### src/rtl/uart_pkg.sv
// rtl/uart_pkg.sv - shared types and helpers for the UART receive path
// Purpose: receive FIFO entry layout, character-timeout FSM states, and
//          helpers that decode the trigger level and the character length.
// Ports:   none (package)
package uart_pkg;

   typedef struct packed {
      logic       bi;
      logic       fe;
      logic       pe;
      logic [7:0] data;
   } rx_entry_t;

   typedef enum logic [1:0] {
      T_IDLE,
      T_COUNT,
      T_FIRED
   } to_state_t;

   // FCR[7:6] trigger encoding: 1, 4, 8 or 14 entries.
   function automatic logic [4:0] trig_count(input logic [1:0] trig_lvl);
      case (trig_lvl)
         2'b00:   return 5'd1;
         2'b01:   return 5'd4;
         2'b10:   return 5'd8;
         default: return 5'd14;
      endcase
   endfunction

   // Bits per character on the line: start + data + parity + stop.
   // 1.5 stop bits are counted as 2, so the fixed part is start + 1 stop + 5 data.
   function automatic logic [3:0] char_bits(input logic [1:0] wls, input logic pen, input logic stb);
      return 4'd7 + 4'(wls) + 4'(pen) + 4'(stb);
   endfunction

endpackage

### src/rtl/uart_sync_fifo.sv
// rtl/uart_sync_fifo.sv - single-clock FIFO storage with level count
// Purpose: circular buffer with power-of-2 depth; the caller qualifies wr/rd
//          (no internal full/empty protection), so a simultaneous rd+wr on a
//          full FIFO is legal and leaves the level unchanged.
// Ports:   clk, rst (sync, active-high), flush (clears pointers/level),
//          wr/din (write strobe and data), rd (pop strobe),
//          dout (head entry), level (entry count, 0..DEPTH)
module uart_sync_fifo #(
   parameter int WIDTH = 11,
   parameter int DEPTH = 16
) (
   input  logic                     clk,
   input  logic                     rst,
   input  logic                     flush,
   input  logic                     wr,
   input  logic [WIDTH-1:0]         din,
   input  logic                     rd,
   output logic [WIDTH-1:0]         dout,
   output logic [$clog2(DEPTH):0]   level
);

   localparam int AW = $clog2(DEPTH);
   localparam int LW = AW + 1;

   logic [WIDTH-1:0] mem [DEPTH];
   logic [AW-1:0]    wr_ptr;
   logic [AW-1:0]    rd_ptr;

   // Storage needs no reset: the head is only observed while level != 0.
   always_ff @(posedge clk) begin
      if (wr) begin
         mem[wr_ptr] <= din;
      end
   end

   // Pointers wrap naturally because DEPTH is a power of 2.
   always_ff @(posedge clk) begin
      if (rst || flush) begin
         wr_ptr <= '0;
         rd_ptr <= '0;
         level  <= '0;
      end else begin
         if (wr) begin
            wr_ptr <= wr_ptr + AW'(1);
         end
         if (rd) begin
            rd_ptr <= rd_ptr + AW'(1);
         end
         case ({wr, rd})
            2'b10:   level <= level + LW'(1);
            2'b01:   level <= level - LW'(1);
            default: level <= level;
         endcase
      end
   end

   assign dout = mem[rd_ptr];

endmodule

### src/rtl/uart_rx_fifo_ctrl.sv
// rtl/uart_rx_fifo_ctrl.sv - 16550 receive buffer, LSR receive bits and RX interrupts
// Purpose: buffers received characters with their PE/FE/BI flags, drives
//          LSR DR/OE/PE/FE/BI/RXFE, the trigger-level interrupt and the
//          character-timeout interrupt.
// Ports:   clk, rst (sync, active-high), baud_pulse (16x tick),
//          push/din/pe_in/fe_in/bi_in (character from deserialiser),
//          rbr_rd/lsr_rd (host read strobes), fifo_en/rx_fifo_rst/trig_lvl (FCR),
//          wls/pen/stb (LCR line format),
//          dout/dr/oe/pe/fe/bi/rxfe (RBR and LSR), rda_irq, cti_irq, level
module uart_rx_fifo_ctrl
   import uart_pkg::*;
#(
   parameter int DEPTH    = 16,
   parameter int TO_CHARS = 4
) (
   input  logic                    clk,
   input  logic                    rst,
   input  logic                    baud_pulse,
   input  logic                    push,
   input  logic [7:0]              din,
   input  logic                    pe_in,
   input  logic                    fe_in,
   input  logic                    bi_in,
   input  logic                    rbr_rd,
   input  logic                    lsr_rd,
   input  logic                    fifo_en,
   input  logic                    rx_fifo_rst,
   input  logic [1:0]              trig_lvl,
   input  logic [1:0]              wls,
   input  logic                    pen,
   input  logic                    stb,
   output logic [7:0]              dout,
   output logic                    dr,
   output logic                    oe,
   output logic                    pe,
   output logic                    fe,
   output logic                    bi,
   output logic                    rxfe,
   output logic                    rda_irq,
   output logic                    cti_irq,
   output logic [$clog2(DEPTH):0]  level
);

   localparam int LW = $clog2(DEPTH) + 1;

   rx_entry_t        head;
   rx_entry_t        wentry;
   logic [10:0]      rdata;
   logic             fifo_en_q;
   logic             flush;
   logic             empty;
   logic             full;
   logic             pop;
   logic             wr;
   logic             overrun;
   logic [LW-1:0]    cap;
   logic [LW-1:0]    err_cnt;
   logic             new_err;
   logic             head_err;
   logic             oe_q;
   logic             rda_q;
   to_state_t        state_q;
   to_state_t        state_d;
   logic [9:0]       tcnt_q;
   logic [9:0]       tcnt_d;
   logic [15:0]      to_lim;
   logic             at_lim;
   logic             activity;

   // Tracks fifo_en even through reset so leaving reset never looks like a mode change.
   always_ff @(posedge clk) begin
      fifo_en_q <= fifo_en;
   end

   assign flush    = rx_fifo_rst | (fifo_en != fifo_en_q);
   assign cap      = fifo_en ? LW'(DEPTH) : LW'(1);
   assign empty    = (level == '0);
   assign full     = (level >= cap);
   // A read frees a slot before the write lands, so a full FIFO accepts push+read.
   assign pop      = rbr_rd & ~empty & ~flush;
   assign wr       = push & ~flush & (~full | pop);
   assign overrun  = push & ~flush & full & ~pop;
   assign wentry   = '{bi: bi_in, fe: fe_in, pe: pe_in, data: din};
   assign head     = rx_entry_t'(rdata);
   assign new_err  = bi_in | fe_in | pe_in;
   assign head_err = head.bi | head.fe | head.pe;

   uart_sync_fifo #(
      .WIDTH ($bits(rx_entry_t)),
      .DEPTH (DEPTH)
   ) u_fifo (
      .clk   (clk),
      .rst   (rst),
      .flush (flush),
      .wr    (wr),
      .din   (wentry),
      .rd    (pop),
      .dout  (rdata),
      .level (level)
   );

   always_ff @(posedge clk) begin
      if (rst || flush) begin
         err_cnt <= '0;
      end else begin
         case ({wr & new_err, pop & head_err})
            2'b10:   err_cnt <= err_cnt + LW'(1);
            2'b01:   err_cnt <= err_cnt - LW'(1);
            default: err_cnt <= err_cnt;
         endcase
      end
   end

   // Overrun survives a flush; a coincident LSR read loses to a new overrun.
   always_ff @(posedge clk) begin
      if (rst) begin
         oe_q <= 1'b0;
      end else if (overrun) begin
         oe_q <= 1'b1;
      end else if (lsr_rd) begin
         oe_q <= 1'b0;
      end
   end

   always_ff @(posedge clk) begin
      if (rst) begin
         rda_q <= 1'b0;
      end else if (fifo_en) begin
         rda_q <= (int'(level) >= int'(trig_count(trig_lvl)));
      end else begin
         rda_q <= ~empty;
      end
   end

   assign to_lim   = 16'(TO_CHARS * 16) * {12'd0, char_bits(wls, pen, stb)};
   assign at_lim   = ({6'd0, tcnt_q} == (to_lim - 16'd1));
   assign activity = push | rbr_rd;

   always_ff @(posedge clk) begin
      if (rst || flush) begin
         state_q <= T_IDLE;
         tcnt_q  <= '0;
      end else begin
         state_q <= state_d;
         tcnt_q  <= tcnt_d;
      end
   end

   always_comb begin
      state_d = state_q;
      tcnt_d  = tcnt_q;
      if (!fifo_en) begin
         state_d = T_IDLE;
         tcnt_d  = '0;
      end else begin
         case (state_q)
            T_IDLE: begin
               tcnt_d = '0;
               if (!empty) begin
                  state_d = T_COUNT;
               end
            end
            T_COUNT: begin
               if (empty) begin
                  state_d = T_IDLE;
                  tcnt_d  = '0;
               end else if (activity) begin
                  tcnt_d = '0;
               end else if (baud_pulse) begin
                  if (at_lim) begin
                     state_d = T_FIRED;
                     tcnt_d  = '0;
                  end else begin
                     tcnt_d = tcnt_q + 10'd1;
                  end
               end
            end
            T_FIRED: begin
               if (empty) begin
                  state_d = T_IDLE;
                  tcnt_d  = '0;
               end else if (activity) begin
                  state_d = T_COUNT;
                  tcnt_d  = '0;
               end
            end
            default: begin
               state_d = T_IDLE;
               tcnt_d  = '0;
            end
         endcase
      end
   end

   assign dout    = empty ? 8'h00 : head.data;
   assign pe      = ~empty & head.pe;
   assign fe      = ~empty & head.fe;
   assign bi      = ~empty & head.bi;
   assign dr      = ~empty;
   assign oe      = oe_q;
   assign rxfe    = (err_cnt != '0);
   assign rda_irq = rda_q;
   assign cti_irq = (state_q == T_FIRED);

endmodule

### config.mk
export PLATFORM = ihp-sg13g2
export DESIGN_NAME = uart_rx_fifo_ctrl
export DESIGN_NICKNAME = d
export VERILOG_FILES = /design/src/rtl/uart_pkg.sv /design/src/rtl/uart_sync_fifo.sv /design/src/rtl/uart_rx_fifo_ctrl.sv
export SDC_FILE = /design/constraint.sdc
export NUM_CORES = 1
export LEC_CHECK = 0
export BUFFER_PORTS_ARGS = -buffer_cell sg13g2_buf_2
export CELL_PAD_IN_SITES_DETAIL_PLACEMENT = 0
export CELL_PAD_IN_SITES_GLOBAL_PLACEMENT = 1
export CORE_MARGIN = 25
export CORE_UTILIZATION = 47
export CTS_BUF_LIST = sg13g2_buf_4 sg13g2_buf_8 sg13g2_buf_16
export DETAILED_ROUTE_END_ITERATION = 12
export PLACE_DENSITY = 0.88
export RECOVER_POWER = 50
export SYNTH_ARGS = -nofsm -noshare
export SYNTH_HDL_FRONTEND = slang
export SYNTH_SLANG_ARGS = --single-unit
export TNS_END_PERCENT = 100
### constraint.sdc
create_clock -name clk -period 1.7 [get_ports clk]
set_clock_uncertainty 0.15 [all_clocks]
set_input_delay 0.255 -clock clk [delete_from_list [all_inputs] [get_ports clk]]
set_output_delay 0.255 -clock clk [all_outputs]
set_load 0.02 [all_outputs]
==> results.py <==
metrics = {
    "outcome": {
        "status": "finished, violations left",
        "violations": "negative setup slack",
    },
    "finish": {
        "area_growth_pct": 24.1,
        "final_nets": 1135,
        "nFillCells": 1886,
        "drive_gt1_share_pct": 15.6,
        "diodes": 0,
        "seqCellArea_mm2": 0.0104,
        "multi_input_comb_area_mm2": 0.00753,
        "fin_cells": 1110,
        "final_common_cell": "tiehi",
        "final_cell_mix": "tiehi (213), dfrbpq_1 (209), mux2_1 (176)",
    },
    "detailed_routing": {
        "drc_errors": 0,
        "wl_per_cell_um": 29.6,
        "routed_wirelength_um": 32900,
        "detailroute.via_count": 6355,
        "drt-pass1-iter-count": 4,
        "vias_per_cell": 5.73,
        "first_iter_violations": 295,
        "ant_nets": 0,
    },
    "grt": {
        "gr-total-overflow": 0,
        "grt_pass1_wl_um": 50000,
        "first_global_vias": 7009,
        "grt_max_degree": 9,
        "track_usage_pct": 6.94,
        "antenna_found_initial": 0,
    },
    "sta": {
        "tightest_slew_ps": 292,
        "fanout_violations": 0,
        "fin_tns_setup_ps": -2150,
        "finalCritPeriodShare_pct": 106,
        "post-route-min-period_ps": 1810,
        "slew_viol_final": 0,
        "hold_viol": 0,
        "rsz0062_at_grt": "yes",
        "fmax_mhz": 553,
        "setup_viol": 95,
        "setup_ws_ps": -110,
        "hold_ws_ps": 29.9,
        "relSlewSlack_pct": 88.3,
    },
    "critical_path": {
        "worstReg2RegStart": "u_fifo.level[4]",
        "regToRegEndpoint": "u_fifo.mem[2][9]",
        "crit_slowest_cell": "dfrbpq_2",
        "cp_max_fo": 7,
        "reg2reg_depth": 8,
        "crit_path_start_kind": "flip-flop",
        "r2r_slack_ps": -50,
        "slowest_delay_ps": 220,
        "required_ps": 1290,
        "crit_type": "reg -> out",
        "crit_arrival_ps": 1400,
        "endpoint_kind": "primary output",
        "cp_cell_sequence": "buf_8 -> buf_16 -> buf_16 -> mux4_1 -> mux4_1 -> and2_1 -> buf_8",
    },
    "yosys": {
        "synth_area_leader_cell": "dfrbpq_1",
        "synth_area_per_cell_um2": 24.7,
        "ys.warnings.count": 1,
        "yosys.cell_types.count": 37,
        "synth_area_leaders": "dfrbpq_1 (56%), mux2_1 (17%), mux4_1 (10%)",
        "synthFlopType": "dfrbpq_1",
        "yosysSeqAreaShare_pct": 55.7,
        "yosys.area.top_type_share_pct": 55.7,
        "ys_ff_latch": 213,
        "netlist_area_mm2": 0.0187,
        "synthCells": 757,
    },
    "clock_network": {
        "cts_buffers": 32,
        "clk_latency_ps": 300,
        "root_buffer": "buf_8",
        "htreeDepth": 2,
        "path_clk_slew_ps": 30,
        "cts_tree": "done",
        "clock_path_buffers": 3,
        "cts.sinks": 213,
    },
    "floorplanning": {
        "die_x_um": 250,
        "taps": 0,
        "boundaryPins": 46,
        "initial_core_util_pct": 47.9,
        "die_h_um": 250,
        "core_area_mm2": 0.0391,
        "rows": 52,
        "dieArea_mm2": 0.0623,
    },
    "placed_design": {
        "routabilityCongestion": 0.519,
        "hpwl_um": 24000,
        "dp.cells": 1055,
        "portBuffers": 45,
    },
    "power_and_ir_drop": {
        "swShare_pct": 14.5,
        "power_frac_clock_pct": 35.6,
        "internal_power_mw": 9.73,
        "power_leakage_nw": 1160,
        "power_density_mw_per_mm2": 490,
        "sequentialPowerShare_pct": 60.9,
        "combPwrFrac_pct": 3.5,
        "power_mw": 11.4,
        "switchingPower_mw": 1.65,
        "vdd_ir_drop_max_v": 0.00514,
    },
    "job": {
        "max-cap-violations": 0,
    },
    "min_path": {
        "holdPathEnd": "rda_irq",
        "hold_class": "in -> reg",
        "whs_path_depth": 4,
        "min_from": "trig_lvl[0]",
    },
}
==> flip-flops by register name, indices dropped and copies added, names as in the netlist, named ones only <==
name,flops
u_fifo.mem,176
tcnt_q,10
err_cnt,5
u_fifo.level,5
u_fifo.rd_ptr,4
u_fifo.wr_ptr,4
state_q,2
fifo_en_q,1
oe,1
rda_irq,1
==> cell type report <==
| type | instances | area share [%] |
|---|---|---|
| Sequential cell | 213 | 44.9 |
| Multi-Input combinational cell | 461 | 32.4 |
| Timing Repair Buffer | 177 | 9.67 |
| Tie cell | 213 | 6.65 |
| Clock buffer | 34 | 6.07 |
| Inverter | 12 | 0.281 |
==> synth_stat cells (12+ instances only) <==
cell type / n
dfrbpq_1: 213
mux2_1: 176
mux4_1: 49
nor2_1: 47
buf_1: 41
nand2_1: 23
nand3_1: 19
and2_1: 16
a21oi_1: 15
xor2_1: 14
buf_2: 12
inv_1: 12
o21ai_1: 12
==> logic make-up after synthesis <==
family | after synthesis | share of synthesized area [%]
other | 1 | 0.0388
flip-flops | 213 | 55.7
buffers and inverters | 82 | 4.32
multiplexers | 236 | 28.2
AO/OA/AOI/OAI | 41 | 2.24
AND/OR/NAND/NOR | 160 | 7.63
XOR/XNOR | 24 | 1.86
==> worst max-delay path, delay by kind of cell (launching register included) <==
kind	cells	cell delay [ps]
buffers and inverters	4	330
and+or+nand+nor	1	100
muxes	2	440
DFF	1	220
==> power groups by stage <==
stage          logic, mW  clock network [mW]  registers [mW]
2_1_floorplan      0.276                   0            6.97
4_1_cts            0.389                4.09            6.93
6_report           0.400                4.05            6.93
5_1_grt            0.444                4.26            6.93
3_3_place_gp       0.365                   0            6.98
3_5_place_dp       0.368                   0            6.98
==> per-layer routing <==
| layer | wire [µm] | track usage, % |
|---|---|---|
| Metal2 | 17400 | 16.6 |
| Metal3 | 15000 | 11.6 |
| Metal4 | 427 | 0.0558 |
| Metal5 | 0 | 0 |
==> repair_timing <==
action                                 4_1_cts  5_1_grt
pin swaps                                    4       12
setup endpoints to repair                   27      182
resized for setup                           42       27
endpoints found under the hold margin        5        0
hold buffers                                 5        0
cloned                                       0        0
setup buffers                                7        9
==> worst max-delay path by stage <==
stage / start / to / slack, ps / cells past startpoint
4_1_cts: flip-flop / dout[1] / -120 / 7
2_1_floorplan: u_fifo.level[1] / u_fifo.mem[2][10] / -70 / 9
5_1_grt: flip-flop / dout[1] / -180 / 7
3_5_place_dp: fifo_en / u_fifo.mem[15][2] / -50 / 9
3_3_place_gp: fifo_en / u_fifo.mem[13][2] / -30 / 10
6_report: flip-flop / dout[1] / -110 / 7
==> per-stage QoR <==
step / setup WS, ps / util, % / instance area [µm²]
global placement: -32.1 / 54.1 / 21100
finish: -110 / 59.5 / 23200
CTS: -122 / 58.9 / 23000
global route: -183 / 59.5 / 23200
floorplan: -71.7 / - / 20300
detailed placement: -46.6 / 54.1 / 21100
No activity file was read; power rests on OpenSTA's default activity.
